<file path="src/rtl/bios_request_unit.sv">
// bios_request_unit: issues BIOS-class instructions to the BIOS bus and retires their responses
module bios_request_unit #(
    parameter int PC_TIMEOUT = 16,
    parameter int TMO_W      = 5
) (
    input  logic        clk,
    input  logic        rst,
    input  logic        instr_valid,
    input  logic [7:0]  instr_opcode,
    input  logic [31:0] instr_operand,
    input  logic [4:0]  instr_rd,
    output logic        instr_ready,
    input  logic        pipe_retire,
    output logic [0:7]  processor_opcode_operation,
    output logic [31:0] processor_info,
    input  logic [31:0] bios_info,
    input  logic        write_process_pc,
    output logic        done_inst,
    output logic        rf_we,
    output logic [4:0]  rf_waddr,
    output logic [31:0] rf_wdata,
    output logic        pc_load,
    output logic [31:0] pc_load_value,
    output logic        stall,
    output logic        illegal_op
);
    typedef enum logic [1:0] {IDLE, ISSUE, RESP, WAITPC} state_t;
    typedef enum logic [1:0] {C_NONE, C_SINGLE, C_RESP, C_GRANT} cls_t;

    function automatic cls_t cls_of(input logic [7:0] op);
        return (op == 8'hB0 || op == 8'hB3) ? C_RESP :
               (op == 8'hB1 || op == 8'hB2 || op == 8'hB4 || op == 8'hB5 || op == 8'h01) ? C_SINGLE :
               (op == 8'h03) ? C_GRANT : C_NONE;
    endfunction

    state_t            state, state_n;
    logic [7:0]        op_q;
    logic [31:0]       opd_q;
    logic [4:0]        rd_q;
    logic [TMO_W-1:0]  cnt;
    logic              ill_q;
    cls_t              in_cls, q_cls;
    logic              grant, tmo, done_i;

    assign in_cls = cls_of(instr_opcode);
    assign q_cls  = cls_of(op_q);

    always_comb begin
        grant   = (state == WAITPC) && write_process_pc;
        tmo     = (state == WAITPC) && !write_process_pc && (cnt == TMO_W'(PC_TIMEOUT - 1));
        done_i  = ((state == ISSUE) && (q_cls == C_SINGLE)) || (state == RESP) || grant || tmo;
        state_n = state;
        case (state)
            IDLE:    state_n = (instr_valid && in_cls != C_NONE) ? ISSUE : IDLE;
            ISSUE:   state_n = (q_cls == C_RESP) ? RESP : (q_cls == C_GRANT) ? WAITPC : IDLE;
            RESP:    state_n = IDLE;
            default: state_n = (grant || tmo) ? IDLE : WAITPC;
        endcase
    end

    always_ff @(posedge clk or posedge rst) begin
        if (rst) begin
            state <= IDLE;
            op_q  <= 8'h00;
            opd_q <= 32'd0;
            rd_q  <= 5'd0;
            cnt   <= '0;
            ill_q <= 1'b0;
        end else begin
            state <= state_n;
            ill_q <= (state == IDLE) && instr_valid && (in_cls == C_NONE);
            cnt   <= (state == ISSUE) ? '0 : (state == WAITPC) ? cnt + 1'b1 : cnt;
            if (state == IDLE && instr_valid && in_cls != C_NONE) begin
                op_q  <= instr_opcode;
                opd_q <= instr_operand;
                rd_q  <= instr_rd;
            end
        end
    end

    // Only SETQUANTUM and SETPC carry an operand onto the bus
    assign processor_opcode_operation = (state == ISSUE) ? op_q : 8'h00;
    assign processor_info = (state == ISSUE && (op_q == 8'hB4 || op_q == 8'h03)) ? opd_q : 32'd0;
    assign instr_ready    = (state == IDLE);
    assign stall          = (state != IDLE);
    assign done_inst      = pipe_retire || done_i;
    assign rf_we          = (state == RESP);
    assign rf_waddr       = rf_we ? rd_q : 5'd0;
    assign rf_wdata       = rf_we ? bios_info : 32'd0;
    assign pc_load        = grant;
    assign pc_load_value  = grant ? opd_q : 32'd0;
    assign illegal_op     = ill_q || tmo;
endmodule
</file>
<file path="config.mk">
export PLATFORM = asap7
export DESIGN_NAME = bios_request_unit
export DESIGN_NICKNAME = d
export VERILOG_FILES = /design/src/rtl/bios_request_unit.sv
export SDC_FILE = /design/constraint.sdc
export NUM_CORES = 1
export LEC_CHECK = 0
export BUFFER_PORTS_ARGS = -buffer_cell BUFx3_ASAP7_75t_R
export CORE_MARGIN = 2.5
export CORE_UTILIZATION = 45
export CORNER = WC
export CTS_CLUSTER_SIZE = 12
export DETAILED_ROUTE_END_ITERATION = 12
export HOLD_SLACK_MARGIN = 8.0
export PLACE_DENSITY_LB_ADDON = 0.1
export SYNTH_ARGS = -nofsm -noshare
export SYNTH_HDL_FRONTEND = slang
export SYNTH_SLANG_ARGS = --single-unit
</file>
<file path="constraint.sdc">
# times in ps, capacitances in fF
create_clock -name clk -period 1050 [get_ports clk]
set_input_delay 157.5 -clock clk [delete_from_list [all_inputs] [get_ports clk]]
set_output_delay 157.5 -clock clk [all_outputs]
set_load 10 [all_outputs]
</file>
* Word-level counts from Yosys, hierarchy flattened
Index checks and enable logic that the tools add are counted.
** Cells by class
- Add/subtract/negate cells :: 1
- Eq/ne operators :: 23
- Muxes and demuxes :: 18
- Reduce and logical (&&, ||, !) cells :: 32
** Operator list (number)
- $eq 8x8->1 const B :: 12
- $mux 32 :: 3
- $mux 2 :: 9
- $logic_or 1x1->1 :: 17
- $eq 8x1->1 const B :: 2
- $eq 8x2->1 const B :: 2
- $mux 5 :: 3
- $logic_and 1x1->1 :: 9
- $eq 2x2->1 const B :: 4
- $mux 8 :: 1
- $pmux 2 s3 :: 1
- $reduce_bool 2->1 :: 3
- $add 5x1->5 const B :: 1
- $eq 5x4->1 const B :: 1
- $eq 2x1->1 const B :: 2
- $logic_not 2->1 :: 2
- $logic_not 1->1 :: 1
- $mux 1 :: 1
** Storage, ports and cells
- Flip-flop bits (word level) :: 53
- Bits of input ports :: 82
- Output and inout port bits :: 115
- Logic and storage cells :: 80

* Logic depth before layout (Yosys ltp)
Gate-level depths: netlist of the first run.
- Depth after elaboration :: 13
- Mapped depth :: 6

* Least setup slack after synthesis of the first run
No wires, ideal clock.
- Kind :: reg2out
- Start point :: register op_q[7]
- End point :: output port processor_info[10]
- Arrival :: 422.8 ps
- Data required time :: 892.5 ps
- Path slack :: 469.7 ps
- Cell stages (with the launch flop) :: 7
- Cells stage by stage :: DFFASRHQNx1 -> OR3x1 -> OR5x1 -> AO21x1 -> BUFx3 -> BUFx6f -> NOR2x1
** On the way
- Cells in the longest elaborated chain, start to end :: 4
** RTL lines
- from (decl) :: line 37 : logic [7:0] op_q;
- from (signal assigned) :: line 74 : op_q <= instr_opcode;
- $eq 8x8->1 or $eq 8x2->1 (tied branches) :: line 83 : assign processor_info = (state == ISSUE && (op_q == 8'hB4 || op_q == 8'h03)) ? opd_q : 32'd0;
- $logic_or 1x1->1 (*) :: line 83
- $logic_and 1x1->1 (*) :: line 83
- $mux 32 (*) :: line 83
- to (decl) :: line 15 : output logic [31:0] processor_info,
Every way passes the cells marked *; elsewhere a longest branch is shown, timed or not.

* Worst setup path in the final report of the first run
- Start point :: register state[1]
- End point :: output port processor_info[25]
** On the way
- Cells in the longest elaborated chain, start to end :: 3
** RTL lines
- from (decl) :: line 36 : state_t state, state_n;
- from (signal assigned) :: line 70 : state <= state_n;
- $eq 2x1->1 :: line 83
- $logic_and 1x1->1 :: line 83
- $mux 32 :: line 83
No other way between the ends.

==> impl_metrics.toml, run 1 <==
[detailed_routing]
wl_m3_um = 755
routed_via_density = 6.94
drc = 0
post_drt_wl_per_cell_um = 2.47
antenna_left = 0
dr_wl_m4_um = 271
num_vias = 4920
wl_m2_um = 488
dr.pass1.iters = 4
wl_um = 1750
drtIter0Drc = 141

[synth]
synthArstFlopShare = 1.00
synth_top_cells_by_count = "AND3x1, INVx1, DFFASRHQNx1"
yosysUniqueCellTypes = 31
avgSynthCellArea_um2 = 0.127
ys.flop_type = "DFFASRHQNx1"
ys_warn_count = 1
synth_top_area_frac = 0.386
synth.area.top_cells = "DFFASRHQNx1, AND3x1, OR5x1, OA21x2, NOR2x1"
synth_comb_area_leader = "simple AND/OR/NAND/NOR gates"
synth_simple_gate_area_frac = 0.364
netlist_area_um2 = 52.0
synth_fa_ha_area_frac = 0
synth-compound-area-share = 0.131
syn_inst = 410
ys_seq_area_frac = 0.386
synth.most_common_cell = "AND3x1"
synth_area_leader_cell = "DFFASRHQNx1"
synth_seq_cells = 53
synth_xor_xnor_area_share = 0

[cts]
clockBufferDepth = 2
postCtsHoldBufs = 0
cts.htree.levels = 2
clk_pin_slew_ps = 42
ctsRootBufferMaster = "BUFx4"
cts_resized = 0
postCtsSetupBuffers = 0
cts.sinks = 53
cts_buffers = 5
cts_tree = "done"
clk_latency_ps = 85

[final_layout]
area_growth_pct = 37.7
nets = 712
nFillCells = 678
diodes = 0
regArea_um2 = 20.1
drive_gt1_frac = 0.444
multi_input_area_um2 = 25.7

[setup_path]
crit_fanout = 17
criticalPathCategory = "reg2out"
worst-path-buf-inv = 2
required_ps = 893
end_kind = "primary output"
critical_path.max_stage_delay_ps = 163
cp_top_family = "buffers and inverters"
arrival_ps = 658
crit_path_start_kind = "register"
slowest_stage = "DFFASRHQNx1"
worstPathCellList = "NAND2x1, AO21x2, BUFx2, NOR2x1, BUFx3"

[power]
clockPowerShare = 0.216
seqPwrFrac = 0.484
total_power_uw = 136
internal_power_uw = 91.2
cellPowerDensity_nw_per_um2 = 1900
p_comb_frac = 0.300
ir_worst_vdd_v = 0.000884
switching_share = 0.322
switching_power_uw = 43.8
p_leak_uw = 1.00

[job]
maxCapViolCount = 0

[die]
die_width_um = 15.7
std_cell_rows = 39
dieArea_um2 = 248
start_util = 0.462
io_pins = 197
die_h_um = 15.7
core-area_um2 = 113

[global_routing]
grt_pass1_wl_um = 2570
overflow = 0
grt_use_total = 0.0819
grt_max_degree = 48
grt_pass1_vias = 4597

[sta]
setup_viol = 0
slew_headroom = 0.255
tns_ps = 0
finalClockSkew_ps = 5.52
period_share = 0.776
rsz0062_at_grt = "false"
drv_slew = 0
fin_crit_ps = 815
tightest_slew_ps = 238
hold_viol_final = 0
timing.fmax_mhz = 1230

[placed_design]
place_hpwl_um = 1370
port_buffers = 196
place_congestion = 0.574

[run_status]
outcome = "completed"

[worst_hold_path]
hold_path.class = "in2reg"
-- per-stage QoR --
step,std cells,area (um2),worst slack (ps),util,hold WS [ps]
after floorplan,462,54.3,470,-,96.2
after global placement,701,70.5,343,0.626,105
after detailed placement,701,70.5,334,0.626,106
after CTS,709,71.6,231,0.636,89.7
after global routing,709,71.6,212,0.636,87.5
final,709,71.6,235,0.636,89.9
-- layout by cell type (no fill, tap or decap), types with 2 or more instances in the layout --
| cell type | count |
|---|---|
| BUFx3 | 196 |
| AND3x1 | 80 |
| INVx1 | 55 |
| DFFASRHQNx1 | 53 |
| TIEHIx1 | 53 |
| OA21x2 | 45 |
| OR5x1 | 43 |
| NOR2x1 | 35 |
| AO21x1 | 7 |
| NAND2x1 | 6 |
| NOR2x2 | 6 |
| BUFx2 | 6 |
| OR3x1 | 5 |
| AND2x2 | 5 |
| BUFx4 | 5 |
| OR2x2 | 3 |
| OR4x1 | 3 |
| AO22x1 | 3 |
| AND4x1 | 3 |
| AO21x2 | 2 |
| INVx2 | 2 |
| OAI21x1 | 2 |
| OA211x2 | 2 |
| BUFx8 | 2 |
-- metal layers --
layer,up-vias,share of wire,GRT usage
M1,1820,-,-
M4,151,0.15,0.0607
M6,0,0,0
M2,2568,0.28,0.137
M5,0,0.13,0.0574
M7,-,0,0
M3,381,0.43,0.153
-- power by group through the flow --
stage               Combinational, uW  Sequential [uW]  Clock [uW]
global placement                 39.8             66.9           0
CTS                              40.4             65.9        29.4
finish                           40.8             65.8        29.4
detailed placement               40.2             67.1           0
global route                     42.7             66.6        31.0
floorplan                        31.4             66.0           0
-- logic make-up (layout without fill, tap and decap cells) --
family | count (synthesis) | after routing
buffers and inverters | 98 | 267
flip-flops | 53 | 53
AND/OR/NAND/NOR | 194 | 194
other | 1 | 53
AO/OA/AOI/OAI | 64 | 64
-- cell type report --
type,count,share of cell area
Clock buffer,8,0.0149
Sequential cell,53,0.281
Inverter,57,0.0352
Timing Repair Buffer,202,0.246
Multi-Input combinational cell,258,0.359
Tap cell,78,0.0318
Tie cell,53,0.0324
-- worst paths after layout --
path / start / cells past startpoint / slack, ps / end
worst max-delay path: state[1]$_DFF_PP0_ / 5 / 235 / processor_info[25]
worst min-delay path: instr_valid / 2 / 90 / ill_q$_DFF_PP0_
worst max register to register: state[0]$_DFF_PP0_ / 6 / 456 / opd_q[16]$_DFFE_PP0P_
worst min register to register: rd_q[3]$_DFFE_PP0P_ / 2 / 106 / rd_q[3]$_DFFE_PP0P_
max in group asynchronous: rst / 3 / 766 / rd_q[1]$_DFFE_PP0P_
min in group asynchronous: rst / 2 / 96 / opd_q[16]$_DFFE_PP0P_
-- state kept, by name (all words and copies together) (netlist names) --
signal,cells
opd_q,32
op_q,8
cnt,5
rd_q,5
state,2
ill_q,1
-- worst register-to-register path, stage delays in order (launching register included) --
cell and delay (ps):
DFFASRHQNx1 93, BUFx2 120, AND2x4 71, NAND2x2 67
AOI211x1 54, BUFx2 95, OA21x2 69
(Power assumes the default switching activity.)
==> inputs of run 2 (changes only) <==
==> constraint.sdc (replaced) <==
# times in ps, capacitances in fF
create_clock -name clk -period 820 [get_ports clk]
set_input_delay 123 -clock clk [delete_from_list [all_inputs] [get_ports clk]]
set_output_delay 123 -clock clk [all_outputs]
set_load 10 [all_outputs]
==> impl_metrics.toml, run 2 (same netlist as run 1, synthesis figures left out) <==
[setup_path]
crit_path_start_kind = "register"
end_kind = "primary output"
crit_fanout = 47
required_ps = 697
arrival_ps = 660
criticalPathCategory = "reg2out"

[sta]
tns_ps = 0
setup_viol = 0
timing.fmax_mhz = 1280
slew_headroom = 0.250
rsz0062_at_grt = "false"
drv_slew = 0
fin_crit_ps = 783
whs_ps = 58.1
hold_viol_final = 0
finalClockSkew_ps = 5.66
period_share = 0.955
tightest_slew_ps = 240

[cts]
ctsRootBufferMaster = "BUFx4"
postCtsHoldBufs = 0
clk_latency_ps = 84
cts_resized = 0
cts_tree = "done"
cts_buffers = 5
clockBufferDepth = 2
clk_pin_slew_ps = 41
cts.sinks = 53
postCtsSetupBuffers = 0
cts.htree.levels = 2

[placed_design]
place_congestion = 0.566
place_hpwl_um = 1380
port_buffers = 196

[final_layout]
diodes = 0
nets = 713
regArea_um2 = 20.1
drive_gt1_frac = 0.445
top_register = "opd_q"
largest_register_ffs = 32
layout_commonest_cell = "BUFx3"
top_regs = "opd_q (32), op_q (8)"
area_growth_pct = 37.5
nFillCells = 672
multi_input_area_um2 = 25.7
layout_common_cells = "BUFx3, AND3x1, INVx1"

[detailed_routing]
drc = 0
antenna_left = 0
wl_um = 1760
post_drt_wl_per_cell_um = 2.48
dr.pass1.iters = 4
num_vias = 4970
drtIter0Drc = 185
routed_via_density = 7.00

[job]
maxCapViolCount = 0

[power]
p_leak_uw = 1.00
cellPowerDensity_nw_per_um2 = 2340
ir_worst_vdd_v = 0.00113

[worst_hold_path]
hold_path.class = "in2reg"

[global_routing]
grt_use_total = 0.0826
globalRoutem4Util = 0.0612
grt_max_degree = 48
m3_usage = 0.153
overflow = 0
m2_usage = 0.140
grt_pass1_wl_um = 2610
grt_pass1_vias = 4593
busiest_layer = "M3"

[die]
io_pins = 197
start_util = 0.462
die_width_um = 15.7
die_h_um = 15.7
dieArea_um2 = 248
std_cell_rows = 39
core-area_um2 = 113

[run_status]
outcome = "completed"
-- run 2: path summary, 6_finish.rpt --
path / start / endpoint / slack (ps) / cells past startpoint
min in group asynchronous: rst / opd_q[17]$_DFFE_PP0P_ / 84 / 2
setup reg to reg: state[0]$_DFF_PP0_ / rd_q[2]$_DFFE_PP0P_ / 199 / 6
hold / removal: instr_valid / ill_q$_DFF_PP0_ / 58 / 2
setup / recovery: state[0]$_DFF_PP0_ / pc_load_value[14] / 37 / 5
max in group asynchronous: rst / op_q[5]$_DFFE_PP0P_ / 553 / 3
hold reg to reg: op_q[6]$_DFFE_PP0P_ / op_q[6]$_DFFE_PP0P_ / 103 / 1
-- run 2: power breakdown --
group	internal (uW)	total (uW)	switching (uW)	leakage [uW]
clock	13.2	31.4	18.1	0.0136
combinational	25.3	51.6	25.5	0.859
sequential	72.5	84.5	11.9	0.130
total	111	168	55.5	1.00
-- run 2: final cells by class --
type / instances / share of cell area
clock inverters: 1 / 0.00102
clock buffers: 7 / 0.0106
repair buffers: 203 / 0.248
inverters: 57 / 0.0353
multi-input cells: 258 / 0.360
well taps: 78 / 0.0318
tie cells: 53 / 0.0324
flip-flops and latches: 53 / 0.281
-- run 2: routing by layer --
layer / up-vias / share of wire / routed length [um]
M3: 445 / 0.44 / 776
M5: 0 / 0.13 / 227
M2: 2547 / 0.27 / 477
M6: 0 / 0 / 0
M1: 1822 / - / -
M4: 156 / 0.16 / 281
M7: - / 0 / 0
-- run 2: worst max-delay path: stages, from the launching register on --
cell and delay [ps]:
DFFASRHQNx1 94, BUFx2 122, NOR2x1 155, BUFx2 96, AND3x1 43, BUFx3 45
-- run 2: metrics by stage --
stage          std cells  total power (uW)  area, um2   util  setup WS (ps)
4_1_cts              710               168       71.5  0.635           48.0
6_report             710               168       71.5  0.635           37.2
3_3_place_gp         702               137       70.6  0.627            160
3_5_place_dp         702               137       70.6  0.627            149
2_1_floorplan        462               125       54.3      -            274
5_1_grt              710               173       71.5  0.635           12.3
==> inputs of run 3 (changes only) <==
--- a/config.mk
+++ b/config.mk
@@ -7,7 +7,7 @@
 export LEC_CHECK = 0
 export BUFFER_PORTS_ARGS = -buffer_cell BUFx3_ASAP7_75t_R
 export CORE_MARGIN = 2.5
-export CORE_UTILIZATION = 45
+export CORE_UTILIZATION = 49
 export CORNER = WC
 export CTS_CLUSTER_SIZE = 12
 export DETAILED_ROUTE_END_ITERATION = 12
==> impl_metrics.toml, run 3 (same netlist as run 1, synthesis figures left out) <==
[final_layout]
largest_register_ffs = 32
area_growth_pct = 37.2
multi_input_area_um2 = 25.7
layout_common_cells = "BUFx3, AND3x1, INVx1"
final_area_um2 = 71.3
regArea_um2 = 20.1
layout_commonest_cell = "BUFx3"
nFillCells = 605
drive_gt1_frac = 0.445
top_register = "opd_q"
top_regs = "opd_q (32), op_q (8)"
diodes = 0
nets = 713
final_util = 0.696

[sta]
hold_viol_final = 0
rsz0062_at_grt = "false"
tns_ps = 0
slew_headroom = 0.214
timing.fmax_mhz = 1290
tightest_slew_ps = 251
whs_ps = 42.8
period_share = 0.949
setup_viol = 0
drv_slew = 0
finalClockSkew_ps = 9.91
fin_crit_ps = 778

[run_status]
outcome = "completed"

[setup_path]
worstPathCellList = "BUFx2, NOR2x1, BUFx2, NAND2x1, INVx1, BUFx3"
criticalPathCategory = "reg2out"
crit_top_cell = "BUFx2"
critical_path.max_stage_delay_ps = 156
crit_fanout = 47
end_kind = "primary output"
slowest_stage = "NOR2x1"
crit_path_start_kind = "register"
required_ps = 697
arrival_ps = 655

[placed_design]
place_congestion = 0.569
place_area_um2 = 70.5
port_buffers = 196
place_hpwl_um = 1350

[cts]
cts_resized = 0
postCtsSetupBuffers = 0
cts.htree.levels = 2
cts_buffers = 5
postCtsHoldBufs = 0
clockBufferDepth = 2
clk_latency_ps = 90
ctsRootBufferMaster = "BUFx2"
clk_pin_slew_ps = 74
cts.sinks = 53
cts_tree = "done"

[die]
core-area_um2 = 102
io_pins = 197
dieArea_um2 = 234
die_width_um = 15.3
die_h_um = 15.3
start_util = 0.507
std_cell_rows = 37

[power]
ir_worst_vdd_v = 0.00101
switching_share = 0.335
p_leak_uw = 1.00
switching_power_uw = 56.2
clockPowerShare = 0.192
p_comb_frac = 0.307
cellPowerDensity_nw_per_um2 = 2350
internal_power_uw = 111
seqPwrFrac = 0.501

[detailed_routing]
post_drt_wl_per_cell_um = 2.43
drtIter0Drc = 136
antenna_left = 0
num_vias = 4946
wl_um = 1720
routed_via_density = 7.01
dr.pass1.iters = 4
drc = 0

[global_routing]
grt_pass1_vias = 4501
grt_pass1_wl_um = 2500
grt_max_degree = 48
grt_use_total = 0.0847
overflow = 0

[worst_hold_path]
hold_path.class = "in2reg"

[job]
maxCapViolCount = 0
run 3: final timing paths:
kind                                      from                   to  slack, ps  cells after the start
min                                instr_valid      ill_q$_DFF_PP0_         43                      2
max reg2reg                 state[0]$_DFF_PP0_   state[0]$_DFF_PP0_        196                      6
max                         state[0]$_DFF_PP0_              pc_load         42                      6
min reg2reg                op_q[6]$_DFFE_PP0P_  op_q[6]$_DFFE_PP0P_        104                      1
min in group asynchronous                  rst   cnt[3]$_DFFE_PP0P_         71                      2
max in group asynchronous                  rst  op_q[3]$_DFFE_PP0P_        568                      3
run 3: worst max-delay path: cells and delay by family, from the launching register on:
kind | cells | cell delay [ps]
buffers and inverters | 4 | 276
AND/OR/NAND/NOR | 2 | 182
flip-flops | 1 | 103
run 3: power groups by stage:
stage	Combinational, uW	Sequential, uW	Clock, uW
floorplan	40.1	84.5	0
global placement	50.7	85.2	0
detailed placement	51.1	85.8	0
CTS	51.4	84.1	32.6
global route	54.3	85.0	34.4
finish	51.5	84.1	32.2
run 3: stage by stage:
| step | power, uW | std cells | worst slack [ps] |
|---|---|---|---|
| 2_1_floorplan | 125 | 462 | 274 |
| 3_3_place_gp | 136 | 698 | 162 |
| 3_5_place_dp | 137 | 698 | 153 |
| 4_1_cts | 168 | 706 | 39.0 |
| 5_1_grt | 174 | 706 | 1.05 |
| 6_report | 168 | 706 | 41.8 |
run 3: layer usage:
metal,vias up,track usage,share of wire,routed length [um]
M2,2569,0.154,0.29,498
M4,111,0.0781,0.20,350
M6,0,0,0,0
M7,-,0,0,0
M3,444,0.150,0.42,718
M1,1822,-,-,-
M5,0,0.0408,0.086,148
run 3: cell type report:
class,count,area share
clock buffers,7,0.0104
flip-flops and latches,53,0.282
repair buffers,203,0.248
inverters,57,0.0354
tie cells,53,0.0325
multi-input cells,258,0.361
clock inverters,1,0.00143
well taps,74,0.0302
